[src/rtl/krz_gpio.sv]
// krz_gpio: memory-mapped GPIO slave (OUT/DIR/IN/TGL); ack one cycle after req, one transaction per 2 cycles.
// No backpressure beyond the handshake: a req held across its ack is served again only after ack drops.
module krz_gpio #(
  parameter int           N         = 8,
  parameter logic [N-1:0] OUT_RESET = N'(8'hFF),
  parameter logic [N-1:0] DIR_RESET = N'(8'hFF)
) (
  input  logic         clk,
  input  logic         rstz,
  input  logic [3:0]   gpio_addr,
  input  logic [31:0]  gpio_wr_data,
  input  logic [3:0]   gpio_mask,
  input  logic         gpio_wr_en,
  input  logic         gpio_req,
  output logic         gpio_ack,
  output logic [31:0]  gpio_rd_data,
  input  logic [N-1:0] gpio_in,
  output logic [N-1:0] gpio_out,
  output logic [N-1:0] gpio_oe
);

  typedef enum logic {IDLE, ACK} state_t;

  state_t      state;
  logic [N-1:0] out_q;
  logic [N-1:0] dir_q;
  logic [N-1:0] sync1;
  logic [N-1:0] sync2;
  logic [N-1:0] bit_en;
  logic [N-1:0] wdat;
  logic [31:0]  rd_q;
  logic [31:0]  rd_next;

  // Each GPIO bit is written only when the byte lane that carries it is enabled.
  for (genvar b = 0; b < N; b++) begin : g_ben
    assign bit_en[b] = gpio_mask[b / 8];
  end

  assign wdat = gpio_wr_data[N-1:0];

  always_comb begin
    rd_next = '0;
    case (gpio_addr[3:2])
      2'd0:    rd_next[N-1:0] = out_q;
      2'd1:    rd_next[N-1:0] = dir_q;
      2'd2:    rd_next[N-1:0] = sync2;
      default: rd_next = '0;
    endcase
  end

  always_ff @(posedge clk or negedge rstz) begin
    if (!rstz) begin
      sync1 <= '0;
      sync2 <= '0;
    end else begin
      sync1 <= gpio_in;
      sync2 <= sync1;
    end
  end

  always_ff @(posedge clk or negedge rstz) begin
    if (!rstz) begin
      state <= IDLE;
      out_q <= OUT_RESET;
      dir_q <= DIR_RESET;
      rd_q  <= '0;
    end else begin
      case (state)
        IDLE: begin
          if (gpio_req) begin
            state <= ACK;
            rd_q  <= rd_next;
            if (gpio_wr_en) begin
              case (gpio_addr[3:2])
                2'd0:    out_q <= (out_q & ~bit_en) | (wdat & bit_en);
                2'd1:    dir_q <= (dir_q & ~bit_en) | (wdat & bit_en);
                2'd3:    out_q <= out_q ^ (wdat & bit_en);
                default: ;
              endcase
            end
          end
        end
        ACK:     state <= IDLE;
        default: state <= IDLE;
      endcase
    end
  end

  assign gpio_ack     = (state == ACK);
  assign gpio_rd_data = rd_q;
  assign gpio_out     = out_q;
  assign gpio_oe      = dir_q;

endmodule

[config.mk]
export PLATFORM = ihp-sg13g2
export DESIGN_NAME = krz_gpio
export DESIGN_NICKNAME = d
export VERILOG_FILES = /design/src/rtl/krz_gpio.sv
export SDC_FILE = /design/constraint.sdc
export NUM_CORES = 1
export LEC_CHECK = 0
export BUFFER_PORTS_ARGS = -buffer_cell sg13g2_buf_2
export CAP_MARGIN = 0
export CORE_ASPECT_RATIO = 0.7
export CORE_MARGIN = 20
export CORE_UTILIZATION = 47
export DETAILED_ROUTE_END_ITERATION = 12
export GPL_TIMING_DRIVEN = 0
export PLACE_DENSITY = 0.82
export SYNTH_ARGS = -nofsm -noshare
export SYNTH_HDL_FRONTEND = slang
export SYNTH_SLANG_ARGS = --single-unit
[constraint.sdc]
create_clock -name clk -period 1.25 [get_ports clk]
set_clock_uncertainty 0.1 [all_clocks]
set_input_delay 0 -clock clk [delete_from_list [all_inputs] [get_ports clk]]
set_output_delay 0 -clock clk [all_outputs]
set_load 0.005 [all_outputs]
## Word-level counts from Yosys, hierarchy flattened

Index checks and enable logic that the tools add are counted.

| storage, ports and cells | value |
|---|---|
| RAM bits | 0 |
| output and inout bits | 49 |
| memory bits (read-only) | 0 |
| word-level logic and storage cells | 26 |
| memories kept | 0 |
| bits in registers | 41 |
| bits in latches | 0 |

| cells by class | value |
|---|---|
| add/sub/neg operators | 0 |
| order comparisons | 0 |
| equal/unequal tests | 3 |
| shift operators | 0 |
| bitwise operators | 8 |
| multipliers | 0 |
| mux-type cells | 4 |
| div/mod/pow operators | 0 |
| reduce and logical (&&, ||, !) cells | 5 |

Operators by type and width:

| cell | number |
|---|---|
| 8-bit bitwise AND | 3 |
| 8-bit one-hot mux with 3 select lines | 1 |
| 8-bit OR | 2 |
| 8-bit one-hot mux with 2 select lines | 1 |
| 8-bit NOT | 1 |
| 4-bit AND reduction | 2 |
| 8-bit bitwise XOR | 1 |
| 2-bit equality test (second input constant) | 2 |
| 2-bit by 1-bit equality test with 1-bit output (second input constant) | 1 |
| 2-bit zero test | 1 |
| 1-bit one-hot mux with 2 select lines | 1 |
| 2-bit AND reduction | 1 |
| 2-bit nonzero test | 1 |
| 1-bit 2-to-1 mux | 1 |
| 1-bit NOT | 1 |

## Depth between registers and ports, before layout

| logic depth | value |
|---|---|
| depth after elaboration | 4 |
| gate-level depth with buffers | 7 |

## Least setup slack after synthesis

OpenSTA, ideal clock, no wires.

| timing path | value |
|---|---|
| path kind | register to register |
| from | reg state (netlist: gpio_ack) |
| to | reg out_q[0] (netlist: gpio_out[0]) |
| period minus slack after synthesis | 0.978 ns |
| stages on the path, launching flop included | 7 |
| required time | 1.026 ns |
| buffers on the path | 2 |
| setup slack | 0.272 ns |
| arrival time | 0.755 ns |
| cells stage by stage | dfrbpq_1 -> nor2b_2 -> buf_8 -> and4_1 -> buf_4 -> nand2_1 -> xor2_1 |

| between the ends | value |
|---|---|
| longest elaborated chain between the ends | 2 |

RTL lines:

| element | line | text |
|---|---|---|
| start, declared | 24 | `state_t state;` |
| start signal, assigned | 63 | `state <= IDLE;` |
| start signal, assigned | 71 | `state <= ACK;` |
| start signal, assigned | 83 | `ACK: state <= IDLE;` |
| 1-bit NOT (no line) | n/a |  |
| 4-bit AND reduction (no line) | n/a |  |
| end signal, assigned | 75 | `2'd0: out_q <= (out_q & ~bit_en) \| (wdat & bit_en);` |
| end signal, assigned | 77 | `2'd3: out_q <= out_q ^ (wdat & bit_en);` |
| end, declared | 25 | `logic [N-1:0] out_q;` |

Every way passes these cells.
A chain may end at the register's enable or synchronous reset.

## Worst setup path after layout

| timing path | value |
|---|---|
| from | in gpio_req |
| to | reg dir_q[6] (netlist: gpio_oe[6]) |

| between the ends | value |
|---|---|
| longest elaborated chain between the ends | 1 |

RTL lines:

| element | line | text |
|---|---|---|
| start, declared | 14 | `input logic gpio_req,` |
| 4-bit AND reduction (no line) | n/a |  |
| end signal, assigned | 76 | `2'd1: dir_q <= (dir_q & ~bit_en) \| (wdat & bit_en);` |
| end, declared | 26 | `logic [N-1:0] dir_q;` |

Every way passes these cells.

==> out/metrics.yaml <==
status: "finished, final reports clean"
gp_congestion: 0.523
nNetsFinal: 341
dp_hpwl_um: 5490
multi_input_area_um2: 884
drt_iter0_markers: 56
fill_cells: 307
drt_wl_total_um: 6950
metal4WireLength_um: 42
die_h_um: 111
yosys-top-cells-area: "dfrbpq_1 60%, buf_1 5.6%, nor2_1 4.8%"
hold_viol: 0
drv_fanout: 0
netlist.area_leader.share_pct: 60.1
grt_overflow_total: 0
ys_types: 20
fin_area_um2: 4490
pre_cts_slack_ns: -0.181
critical_path.max_fanout: 8
yosysSeqAreaShare_pct: 60.1
crit_path_frequent_cell: "buf_2"
rrSetupSlack_ns: 0.15
crit_chain: "dlygate4sd3_1, buf_2, nor2b_2, and4_1, buf_8, buf_16, buf_2, nor2_2, a21oi_2"
synth_top_cells_by_count: "41 x dfrbpq_1, 26 x buf_1, 22 x nor2_1, 16 x inv_1, 16 x nand2_1"
setup_tns_ns: 0
crit_type: "input pin to register"
yosysTopAreaCell: "dfrbpq_1"
boundaryPins: 101
cts_sinks: 41
cts_tree: "done"
vdd_drop_max_v: 0.00517
min_path_type: "input pin to register"
firstDrtPassIters: 4
cts_buffer_depth: 2
fp.coreArea_um2: 6450
rsz0062_at_grt: "false"
clk_pin_slew_worst_paths_ns: 0.04
cts_buffers: 9
chipWidth_um: 141
top_layer: "Metal5"
area_growth_pct: 34.4
wl_per_cell_um: 23.6
power_leakage_uw: 0.154
min_period_ns: 1.14
grt_pass1_wl_um: 10400
h-tree-depth: 3
clock-root-buffer: "buf_4"
fin_ws_ns: 0.110
antenna_found_initial: 0
grt_util_all_layers_pct: 6.37
syn_inst: 177
cp.buffers_inverters: 5
vias: 1339
cp.required_ns: 1.26
dpl_cell_area_um2: 4030
final_util_pct: 69.7
grt_pass1_vias: 1433
tap_cells: 0
synth-seq-cells: 41
ff_latch_area_um2: 2010
post_drt_via_cell_ratio: 4.55
worst_pin_slew_ns: 0.256
ant_nets: 0
startpoint_type: "input pin"
crit_family: "buffers and inverters"
start_util_pct: 51.8
avgSynthCellArea_um2: 18.9
synth-main-ff-cell: "dfrbpq_1"
antenna_cells: 0
fmax_mhz: 877
port-buffer-count: 46
worstSkewPairLatency_ns: 0.23
syn_area_um2: 3340
power.density_nw_per_um2: 773
synth.most_common_cell: "dfrbpq_1"
std_cell_rows: 17
setup_violations: 0
cts_setup_buffers: 0
drt-metal2-wl_um: 3930
slew_headroom_pct: 89.8
grt_max_degree: 9
crit_path_max_incr_delay_ns: 0.34
worstPathArrival_ns: 1.15
slowest_stage: "dlygate4sd3_1"
routed-wl-metal3_um: 2940
slew_violations: 0
die-area_um2: 15600
cp-end-kind: "register"
period_share_pct: 91.2
drc: 0
ys_warn_count: 1
drive_above_1_share_pct: 23.1
maxCapViolCount: 0
## state kept, by name, indices dropped and copies added, names as in the netlist
register,flops
sync2,8
gpio_rd_data,8
gpio_out,8
gpio_oe,8
sync1,8
gpio_ack,1
## cell type report
class,count,share of cell area (%)
clock inverters,7,0.848
clock buffers,9,2.91
flip-flops and latches,41,44.7
inverters,16,1.94
plain buffers,32,7.92
tie cells,24,3.88
repair buffers,78,18.1
multi-input cells,87,19.7
## where the power goes
part	internal (uW)	switching [uW]
Sequential	2110	106
Clock	281	302
Combinational	371	299
## tightest hold or removal path: stages
cell and delay (ns):
buf_2 0.06, and4_1 0.09, buf_8 0.09, nor2_1 0.06, a21oi_1 0.03
## kinds of logic after synthesis
kind of cell / Yosys count / share of synthesized area [%]
buf+inv: 48 / 13.2
compound gates: 24 / 6.95
flops: 41 / 60.1
mux: 8 / 4.34
other cells: 1 / 0.217
xor+xnor: 9 / 3.91
simple gates: 46 / 11.2
## placed cells by master, fill, tap and decap left out
cell           netlist  final
a21o_1               1      1
a21oi_1             14     14
a21oi_2              2      2
and4_1               3      3
buf_1               26     39
buf_16               2      2
buf_2                0     47
buf_4                2     11
buf_8                2      2
dfrbpq_1            41     41
dlygate4sd3_1        0     18
inv_1               16     23
mux2_1               8      8
nand2_1             16     16
nor2_1              22     22
nor2_2               2      2
nor2b_2              2      2
o21ai_1              7      7
or2_1                1      1
tielo                1     24
xnor2_1              1      1
xor2_1               8      8
## worst paths after layout
| path | startpoint | to | cells past startpoint |
|---|---|---|---|
| setup / recovery | gpio_req | gpio_oe[6] | 9 |
| hold / removal | gpio_mask[0] | gpio_oe[3] | 5 |
| setup reg to reg | gpio_ack | gpio_oe[6] | 7 |
| hold reg to reg | sync1[7] | sync2[7] | 0 |
| max in group asynchronous | rstz | sync1[0] | 5 |
| min in group asynchronous | rstz | sync2[3] | 3 |
## timing repair
action / CTS / global route
gates resized for setup: 0 / 1
setup endpoints to repair: 0 / 1
hold endpoints to repair: 26 / 0
hold buffers: 18 / 0
## per-stage QoR
step / total power [uW] / std cells / hold WS (ns)
6_report: 3470 / 294 / 0.0361
5_1_grt: 3640 / 294 / 0.0323
3_5_place_dp: 2880 / 260 / -0.00878
2_1_floorplan: 2540 / 200 / -0.0678
3_3_place_gp: 2840 / 246 / -0.00942
4_1_cts: 3500 / 294 / 0.0261
## layer usage
metal	vias to the layer above	GRT usage, %
Metal1	778	-
Metal2	546	16.2
Metal3	11	9.99
Metal4	4	0
Metal5	-	0
Power figures use the tool's default switching activity.
